## src/rtl/cpu_ctrl.sv

```systemverilog
// cpu_ctrl: fetch/load/read/execute/writeback sequencer for the 8-bit basic computer.
// Optional single-step mode (step_mode/step ports, SWAIT state) under CPU_CTRL_SINGLE_STEP_EN.
module cpu_ctrl #(
  parameter int PC_W     = 4,
  parameter int END_ADDR = 15
) (
  input  logic            clk,
  input  logic            rst,
  input  logic            start,
  input  logic            pause,
`ifdef CPU_CTRL_SINGLE_STEP_EN
  input  logic            step_mode,
  input  logic            step,
`endif
  output logic [PC_W-1:0] pc,
  input  logic [7:0]      inst,
  output logic [7:0]      ir,
  input  logic [1:0]      op,
  input  logic [1:0]      rd,
  input  logic [1:0]      rs,
  input  logic [1:0]      rt,
  output logic [1:0]      alu_op,
  output logic [1:0]      rf_ra1,
  output logic [1:0]      rf_ra2,
  output logic [1:0]      rf_wa,
  output logic            opnd_le,
  output logic            alu_le,
  output logic            rf_we,
  output logic            busy,
  output logic            done
);
  typedef enum logic [2:0] {
    IDLE, FETCH, LOAD, READ, EXEC, WB, DONE
`ifdef CPU_CTRL_SINGLE_STEP_EN
    , SWAIT
`endif
  } state_t;
  localparam logic [PC_W-1:0] LAST = PC_W'(END_ADDR);
  state_t          state_q, state_d;
  logic [PC_W-1:0] pc_q, pc_d;
  logic [7:0]      ir_q, ir_d;
  always_ff @(posedge clk) begin
    if (rst) begin
      state_q <= IDLE;
      pc_q    <= '0;
      ir_q    <= '0;
    end else begin
      state_q <= state_d;
      pc_q    <= pc_d;
      ir_q    <= ir_d;
    end
  end
  always_comb begin
    state_d = state_q;
    pc_d    = pc_q;
    ir_d    = ir_q;
    case (state_q)
      IDLE: begin
        state_d = start ? FETCH : IDLE;
        pc_d    = start ? '0 : pc_q;
      end
      FETCH: state_d = pause ? FETCH : LOAD;
      LOAD: begin
        ir_d    = inst;
        state_d = READ;
      end
      READ: state_d = EXEC;
      EXEC: state_d = WB;
      WB: begin
        pc_d = (pc_q == LAST) ? pc_q : pc_q + 1'b1;
`ifdef CPU_CTRL_SINGLE_STEP_EN
        state_d = (pc_q == LAST) ? DONE : (step_mode ? SWAIT : FETCH);
`else
        state_d = (pc_q == LAST) ? DONE : FETCH;
`endif
      end
      DONE: state_d = IDLE;
`ifdef CPU_CTRL_SINGLE_STEP_EN
      SWAIT: state_d = step ? FETCH : SWAIT;
`endif
      default: state_d = IDLE;
    endcase
  end
  assign pc      = pc_q;
  assign ir      = ir_q;
  assign alu_op  = op;
  assign rf_ra1  = rs;
  assign rf_ra2  = rt;
  assign rf_wa   = rd;
  assign opnd_le = state_q == READ;
  assign alu_le  = state_q == EXEC;
  assign rf_we   = state_q == WB;
  assign done    = state_q == DONE;
  assign busy    = !(state_q == IDLE || state_q == DONE);
endmodule
```

## config.mk

```make
export PLATFORM = ihp-sg13g2
export DESIGN_NAME = cpu_ctrl
export DESIGN_NICKNAME = d
export VERILOG_FILES = /design/src/rtl/cpu_ctrl.sv
export SDC_FILE = /design/constraint.sdc
export NUM_CORES = 1
export LEC_CHECK = 0
export BUFFER_PORTS_ARGS = -buffer_cell sg13g2_buf_2
export CAP_MARGIN = 15
export CORE_MARGIN = 25
export CORE_UTILIZATION = 25
export CTS_CLUSTER_SIZE = 8
export DETAILED_ROUTE_END_ITERATION = 10
export GPL_ROUTABILITY_DRIVEN = 0
export PLACE_DENSITY_LB_ADDON = 0.05
export SLEW_MARGIN = 15
export SYNTH_ARGS = -nofsm -noshare
export SYNTH_HDL_FRONTEND = slang
export SYNTH_SLANG_ARGS = --single-unit
```

## constraint.sdc

```tcl
create_clock -name clk -period 1.5 [get_ports clk]
set_input_delay 0 -clock clk [delete_from_list [all_inputs] [get_ports clk]]
set_output_delay 0 -clock clk [all_outputs]
set_load 0.01 [all_outputs]
```

==> results of run 1 <==
-- cell usage after synthesis --
master	n
nand2_1	18
dfrbpq_1	15
a21oi_1	12
nor2_1	10
buf_1	9
nand3_1	5
nand2b_1	3
nor3_1	3
a22oi_1	2
and2_1	2
nand3b_1	2
nor4_1	2
or2_2	2
a21o_1	1
inv_1	1
inv_2	1
nand2b_2	1
nand4_1	1
nor2_2	1
nor2b_1	1
tiehi	1
xnor2_1	1
-- final cells by class --
cell class | instances | share of cell area [%]
Clock buffer | 5 | 3.63
Sequential cell | 15 | 36.8
Multi-Input combinational cell | 67 | 29.7
Tie cell | 15 | 5.44
Inverter | 2 | 0.635
Timing Repair Buffer | 43 | 23.6
Clock inverter | 1 | 0.272
-- through the flow --
step                      power, mW  instances  instance area, sq um  util [%]
after floorplan               0.663        108                  1520         -
after global placement        0.705        130                  1730      32.3
after detailed placement      0.706        130                  1730      32.3
after CTS                     0.955        148                  2000      37.4
after global routing          0.991        148                  2000      37.4
final                         0.941        148                  2000      37.4
-- state kept, by name, indices dropped and copies added, names as in the netlist --
register,flops
pc,4
state_q,3
ir,8
-- routing by layer --
| layer | up-vias | GRT usage [%] |
|---|---|---|
| Metal5 | - | 0 |
| Metal4 | 0 | 0.0296 |
| Metal3 | 4 | 5.04 |
| Metal2 | 320 | 7.16 |
| Metal1 | 414 | - |
-- final timing paths --
check	endpoint	cells past startpoint	slack (ns)	from
worst max-delay path	ir[6]	6	0.17	state_q[1]
worst min-delay path	rf_wa[1]	0	0.000008	rd[1]
worst max register to register	ir[6]	6	0.17	state_q[1]
worst min register to register	ir[2]	2	0.30	ir[2]
-- report_power, final --
group	switching, mW	internal, mW
logic	0.0622	0.0651
clock network	0.0993	0.124
registers	0.0170	0.573
-- cell families (layout without fill, tap and decap cells) --
kind of cell	after synthesis	after routing
compound gates	15	15
xor+xnor	1	1
buf+inv	11	51
flops	15	15
other cells	1	15
simple gates	51	51
-- repair_timing --
item,CTS,global route
setup buffers,0,0
endpoints found under the hold margin,8,0
hold buffers,12,0
setup endpoints to repair,0,0
-- critical path, delay by kind of cell (launching register included) --
kind	cells	cell delay, ns
AO/OA/AOI/OAI	1	0.07
flip-flops	1	0.26
AND/OR/NAND/NOR	3	0.32
buffers and inverters	2	0.55
==> impl_metrics.tcl, run 1 <==
set metrics [dict create \
    status "finished, final reports clean" \
    worstPathRequired_ns 1.57 \
    wl_per_cell_um 21.8 \
    vias_per_cell 4.99 \
    yosys-mux-area-fraction_pct 0 \
    cts_max_level 2 \
    cts_resized 0 \
    crit_path_cell_trace "nand2b_1 > nor2_2 > buf_1 > nand2_1 > a21oi_1 > dlygate4sd3_1" \
    cp-end-kind "flop" \
    fp-row-count 19 \
    wl_metal3_um 1510 \
    path_class "flop to flop" \
    ant_nets 0 \
    final_common_cell "buf_2" \
    slowest_delay_ns 0.37 \
    setup_viol 0 \
    metal2_length_um 1700 \
    num_vias 738 \
    critPathArrivalTime_ns 1.39 \
    synth-compound-area-share_pct 10.1 \
    setup_ws_ns 0.174 \
    synth_warnings 1 \
    drive_gt1_share_pct 25.7 \
    tritoncts "done" \
    powerDensity_nw_per_um2 471 \
    synthTopCellsByArea "dfrbpq_1 (52%), nand2_1 (9.2%), a21oi_1 (7.7%)" \
    synth_comb_area_leader "simple AND/OR/NAND/NOR gates" \
    antenna_cells 0 \
    hpwl_um 2470 \
    finalSetupTns_ns 0 \
    ys_types 22 \
    synth.ff_latch_count 15 \
    track_usage_pct 3.00 \
    fill_cells 372 \
    syn-instance-count 94 \
    clk_path_buf_depth 2 \
    start_util_pct 26.5 \
    antenna_found_initial 0 \
    avgSynthCellArea_sq_um 15.0 \
    crit_fanout 8 \
    grt_pass1_vias 779 \
    multi_input_area_sq_um 593 \
    drv_cap 0 \
    core_sq_um 5340 \
    grt_max_degree 9 \
    post-route-period-util_pct 88.4 \
    cts_inserted_buffers 5 \
    clock-root-buffer "buf_4" \
    drc 0 \
    dieWidth_um 125 \
    grt-ovfl-total 0 \
    initialDrtViolationCount 20 \
    die_h_um 125 \
    yosysTopAreaCell "dfrbpq_1" \
    hold_viol 0 \
    period_needed_ns 1.33 \
    start_kind "flop" \
    drtPass1Iterations 4 \
    tap-cell-count 0 \
    io_pins 45 \
    port_buffers 28 \
    cpMaxStageDelayCell "dlygate4sd3_1" \
    syn2layout_area_growth_pct 41.5 \
    fin_worst_skew_ns 0.00196 \
    seq_area_frac_synth_pct 52.0 \
    cts.sinks 15 \
    pre_cts_ws_ns 0.533 \
    synth-simple-area-share_pct 30.8 \
    ir_worst_vdd_v 0.00214 \
    seqCellArea_sq_um 735 \
    p_leak_nw 214 \
    clkTransAtPathRegs_ns 0.04 \
    holdWs_ns 0.00000826 \
    final_cell_mix "buf_2 (28), nand2_1 (18), dfrbpq_1 (15), tiehi (15)" \
    dr_wl_metal4_um 15 \
    synth_xor_area_share_pct 1.03 \
    wl_um 3230 \
    tightestPinTransition_ns 0.217 \
    grt_pass1_wl_um 4920 \
    die_area_sq_um 15700 \
    drv_fanout 0 \
    drv_slew 0 \
    hp-class "input port to output port" \
    clk_latency_ns 0.18 \
    fmax_ghz 0.754 \
    rsz0062_at_grt "no" \
    fin_nets 169 \
    synth_area_sq_um 1410 \
    synth_top_area_share_pct 52.0 \
    highest_layer "Metal4" \
    slew_headroom_pct 91.4 \
]
Note: power is estimated with default switching activity, not from simulation.
==> inputs of run 2 (changes only) <==
Settings changed: REMOVE_ABC_BUFFERS from default to 1.
==> run 2 against run 1 <==
Effect of this change:
- design area fell by 2.5%
- count of clock-buffer cells in the layout stayed put
- cell count decreased by 2.0%
- largest power group unchanged
==> impl_metrics.tcl, run 2 (synthesis results as in run 1) <==
set metrics [dict create \
    grt_pass1_vias 736 \
    status "finished, final reports clean" \
    place_inst 130 \
    final_cell_mix "buf_2 (28), nand2_1 (18), dfrbpq_1 (15), tiehi (15), a21oi_1 (12)" \
    drc 0 \
    fmax_ghz 1.04 \
    period_needed_ns 0.964 \
    drv_cap 0 \
    wl_per_cell_um 21.9 \
    post-cts-setup-buffer-count 0 \
    core_sq_um 5340 \
    final_common_cell "buf_2" \
    initialDrtViolationCount 37 \
    die_area_sq_um 15700 \
    start_kind "flop" \
    largest_register_ffs 8 \
    antenna_cells 0 \
    grt-ovfl-total 0 \
    finalSetupTns_ns 0 \
    ir_worst_vdd_v 0.00170 \
    ant_nets 0 \
    power_mw 0.939 \
    wl_um 3180 \
    drive_gt1_share_pct 26.2 \
    timing.rr.end "pc[1]" \
    worstPathRequired_ns 1.57 \
    tightestPinTransition_ns 0.226 \
    clk_path_buf_depth 2 \
    reg2reg_from "state_q[0]" \
    crit_start "state_q[0]" \
    dieWidth_um 125 \
    fin_worst_skew_ns 0.00231 \
    clkTransAtPathRegs_ns 0.04 \
    hpwl_um 2510 \
    cts_resized 0 \
    fp-row-count 19 \
    fin_nets 166 \
    track_usage_pct 3.02 \
    cts_max_level 2 \
    tap-cell-count 0 \
    antenna_found_initial 0 \
    setup_viol 0 \
    hold_buffers 9 \
    crit_fanout 7 \
    final_cells 145 \
    vias_per_cell 4.99 \
    die_h_um 125 \
    post-route-period-util_pct 64.3 \
    endpoint "pc[1]" \
    clk_latency_ns 0.18 \
    hold_viol 0 \
    r2r_slack_ns 0.54 \
    port_buffers 28 \
    path_class "flop to flop" \
    cp-end-kind "flop" \
    tritoncts "done" \
    io_pins 45 \
    p_leak_nw 220 \
    num_vias 724 \
    slew_headroom_pct 91.0 \
    grt_pass1_wl_um 4930 \
    critPathArrivalTime_ns 1.03 \
    r2r_cells 4 \
    syn2layout_area_growth_pct 38.0 \
    cts_inserted_buffers 5 \
    cts.sinks 15 \
    powerDensity_nw_per_um2 481 \
    drv_slew 0 \
    drv_fanout 0 \
    clock-root-buffer "buf_4" \
    drtPass1Iterations 4 \
    start_util_pct 26.5 \
    grt_max_degree 9 \
    rsz0062_at_grt "no" \
    hp-class "input port to output port" \
]
[run 2: cell count changes in the layout (fill, tap and decap cells not counted)]
cell / before / now
dlygate4sd3_1: 12 / 9
[run 2: how the worst min path moves through the flow]
stage	from	end	slack [ns]	cells after the start
finish	op[0]	alu_op[0]	0.00004	0
global route	op[1]	alu_op[1]	0.0001	0
CTS	op[0]	alu_op[0]	0.00006	0
detailed placement	op[0]	alu_op[0]	0.00006	0
global placement	op[0]	alu_op[0]	0.00006	0
floorplan	op[0]	alu_op[0]	0	0
[run 2: final cells by class]
cell class                      instances  area, sq um
Tie cell                               15          109
Fill cell                             353         3390
Inverter                                2         12.7
Multi-Input combinational cell         67          593
Timing Repair Buffer                   40          423
Clock buffer                            5         72.6
Clock inverter                          1         5.44
Sequential cell                        15          735
[run 2: power breakdown]
part / switching [mW] / internal [mW]
Sequential: 0.0162 / 0.573
Clock: 0.103 / 0.124
Combinational: 0.0621 / 0.0602
Total: 0.181 / 0.757
[run 2: metal layers]
| layer | global-route usage, % | up-vias | wire [um] |
|---|---|---|---|
| Metal5 | 0 | - | 0 |
| Metal3 | 4.84 | 4 | 1450 |
| Metal4 | 0 | 0 | 3 |
| Metal1 | - | 408 | - |
| Metal2 | 7.54 | 312 | 1720 |
[run 2: metrics by stage]
step | utilization [%] | setup WS, ns | instance area, sq um | hold slack (ns)
finish | 36.5 | 0.536 | 1950 | 0.0000405
global placement | 32.3 | 0.560 | 1730 | 0.0000562
floorplan | - | 0.677 | 1450 | 0
detailed placement | 32.3 | 0.546 | 1730 | 0.0000562
CTS | 36.5 | 0.535 | 1950 | 0.0000562
global route | 36.5 | 0.421 | 1950 | 0.000136
[run 2: critical path, cell delays in order (launching register included)]
cell,delay (ns)
dfrbpq_1,0.26
nand3b_1,0.25
nand2b_1,0.17
a22oi_1,0.10
nor3_1,0.06
==> inputs of run 3 (changes only) <==
Settings changed: ABC_AREA from default to 1.
Clock period 1.5 ns to 1 ns, I/O delays scaled along.
==> run 3 against run 2 <==
Effect of this change:
- cell count down 2.1%
- combinational power up 13%
- register-to-register slack worse by 0.41 ns
- critical path depth up 1
- via count down 0.28%
- synthesized cell count down 1.1%
- count of clock-buffer cells in the layout unchanged
- non-clock buffer count down 2
- global-route usage down 0.22 points
- die area about the same
- first-iteration DRC count down 24%
- critical path type unchanged
- largest power group unchanged
- highest routed layer unchanged
==> impl_metrics.tcl, run 3 <==
set metrics [dict create \
    status "finished, final reports clean" \
    seq_area_frac_synth_pct 51.9 \
    fp-row-count 19 \
    finalSetupTns_ns 0 \
    drv_cap 0 \
    cts_max_level 2 \
    antenna_cells 0 \
    fin_nets 163 \
    fmax_ghz 1.14 \
    final_common_cell "buf_2" \
    drtPass1Iterations 4 \
    pre_cts_ws_ns 0.116 \
    synth_top_area_share_pct 51.9 \
    avgSynthCellArea_sq_um 15.2 \
    die_area_sq_um 15700 \
    synth.ff_latch_count 15 \
    hpwl_um 2430 \
    rsz0062_at_grt "no" \
    grt_pass1_vias 728 \
    synth_area_sq_um 1420 \
    setup_ws_ns 0.124 \
    synthTopCellsByArea "dfrbpq_1 (52%), a21oi_1 (9.6%), o21ai_1 (5.8%)" \
    antenna_found_initial 0 \
    core_sq_um 5340 \
    clock-root-buffer "buf_4" \
    yosysTopAreaCell "dfrbpq_1" \
    ir_worst_vdd_v 0.00287 \
    tritoncts "done" \
    worstPathRequired_ns 1.06 \
    die_h_um 125 \
    wl_um 2990 \
    clk_latency_ns 0.18 \
    p_leak_nw 222 \
    grt-ovfl-total 0 \
    clk_path_buf_depth 2 \
    cts_inserted_buffers 5 \
    powerDensity_nw_per_um2 717 \
    tap-cell-count 0 \
    track_usage_pct 2.80 \
    drv_slew 0 \
    critPathArrivalTime_ns 0.94 \
    hp-class "input port to output port" \
    drive_gt1_share_pct 31.0 \
    post-route-period-util_pct 87.6 \
    vias_per_cell 5.08 \
    cts.sinks 15 \
    cp-end-kind "flop" \
    start_kind "flop" \
    ant_nets 0 \
    fin_worst_skew_ns 0.00272 \
    largest_register_ffs 8 \
    grt_pass1_wl_um 4560 \
    drc 0 \
    syn-instance-count 93 \
    port_buffers 28 \
    wl_per_cell_um 21.1 \
    syn2layout_area_growth_pct 31.4 \
    drv_fanout 0 \
    clkTransAtPathRegs_ns 0.04 \
    ys.flop_type "dfrbpq_1" \
    final_cell_mix "buf_2 (29), a21oi_1 (15), dfrbpq_1 (15), tiehi (15), inv_1 (12)" \
    path_class "flop to flop" \
    setup_viol 0 \
    tightestPinTransition_ns 0.192 \
    period_needed_ns 0.876 \
    synth_warnings 1 \
    slew_headroom_pct 92.3 \
    final_util_pct 34.8 \
    hold_viol 0 \
    initialDrtViolationCount 28 \
    ys_types 22 \
    num_vias 722 \
    crit_fanout 8 \
    dieWidth_um 125 \
    io_pins 45 \
    grt_max_degree 9 \
    synth_common_cells "a21oi_1 (15), dfrbpq_1 (15), inv_1 (11)" \
    start_util_pct 26.5 \
]
## run 3: changes by cell type after synthesis, moves of 3 or more
| cell | delta |
|---|---|
| inv_1 | +10 |
| o21ai_1 | +9 |
| nand2_2 | +3 |
| a21oi_1 | +3 |
| nor2_1 | -8 |
| nand2_1 | -12 |
## run 3: worst paths after layout
check	start	end	slack (ns)	cells past startpoint
hold / removal	op[0]	alu_op[0]	0.00004	0
setup / recovery	state_q[2]	ir[0]	0.12	5
hold reg to reg	ir[5]	ir[5]	0.29	2
setup reg to reg	state_q[2]	ir[0]	0.12	5
## run 3: worst max-delay path, stage by stage, from the launching register on
cell      delay, ns
dfrbpq_1       0.24
nor2_2         0.11
nand2_2        0.11
buf_2          0.14
o21ai_1        0.10
a21oi_1        0.05
## run 3: logic make-up after synthesis
family / synth area share [%]
DFF: 51.9
and+or+nand+nor: 20.3
buffers and inverters: 10.9
xor gates and xnor gates: 1.03
other: 0.513
AOI/OAI and AO/OA: 15.4
## run 3: area by class of cell
cell class / count / area (sq um)
clock buffer: 5 / 72.6
tie: 15 / 109
timing repair buffer: 38 / 337
sequential: 15 / 735
multi-input combinational: 55 / 519
inverter: 13 / 81.6
fill: 368 / 3480
clock inverter: 1 / 5.44
## run 3: repair_timing
| item | CTS | global route |
|---|---|---|
| resized for setup | 0 | 0 |
| hold endpoints to repair | 3 | 0 |
| endpoints found under the setup margin | 0 | 1 |
| hold buffers | 1 | 0 |
| setup buffers | 0 | 4 |
## run 3: stage by stage
step	hold WS (ns)	std cells	area [sq um]	power (mW)
after floorplan	0	98	1440	0.947
after global placement	0.0000562	131	1740	1.01
after detailed placement	0.0000562	131	1740	1.01
after CTS	0.0000562	138	1830	1.35
after global routing	0.000136	142	1860	1.40
final	0.0000405	142	1860	1.33
## run 3: metal layers
| metal | vias to the layer above | GRT usage, % | wire length (um) | part of all wire, % |
|---|---|---|---|---|
| Metal1 | 394 | - | - | - |
| Metal2 | 312 | 7.01 | 1580 | 53 |
| Metal3 | 16 | 4.47 | 1370 | 46 |
| Metal4 | 0 | 0 | 48 | 1.6 |
| Metal5 | - | 0 | 0 | 0 |
## run 3: power breakdown
group / switching (mW) / total (mW) / internal [mW]
sequential: 0.0153 / 0.870 / 0.854
clock: 0.141 / 0.327 / 0.186
combinational: 0.0767 / 0.138 / 0.0613
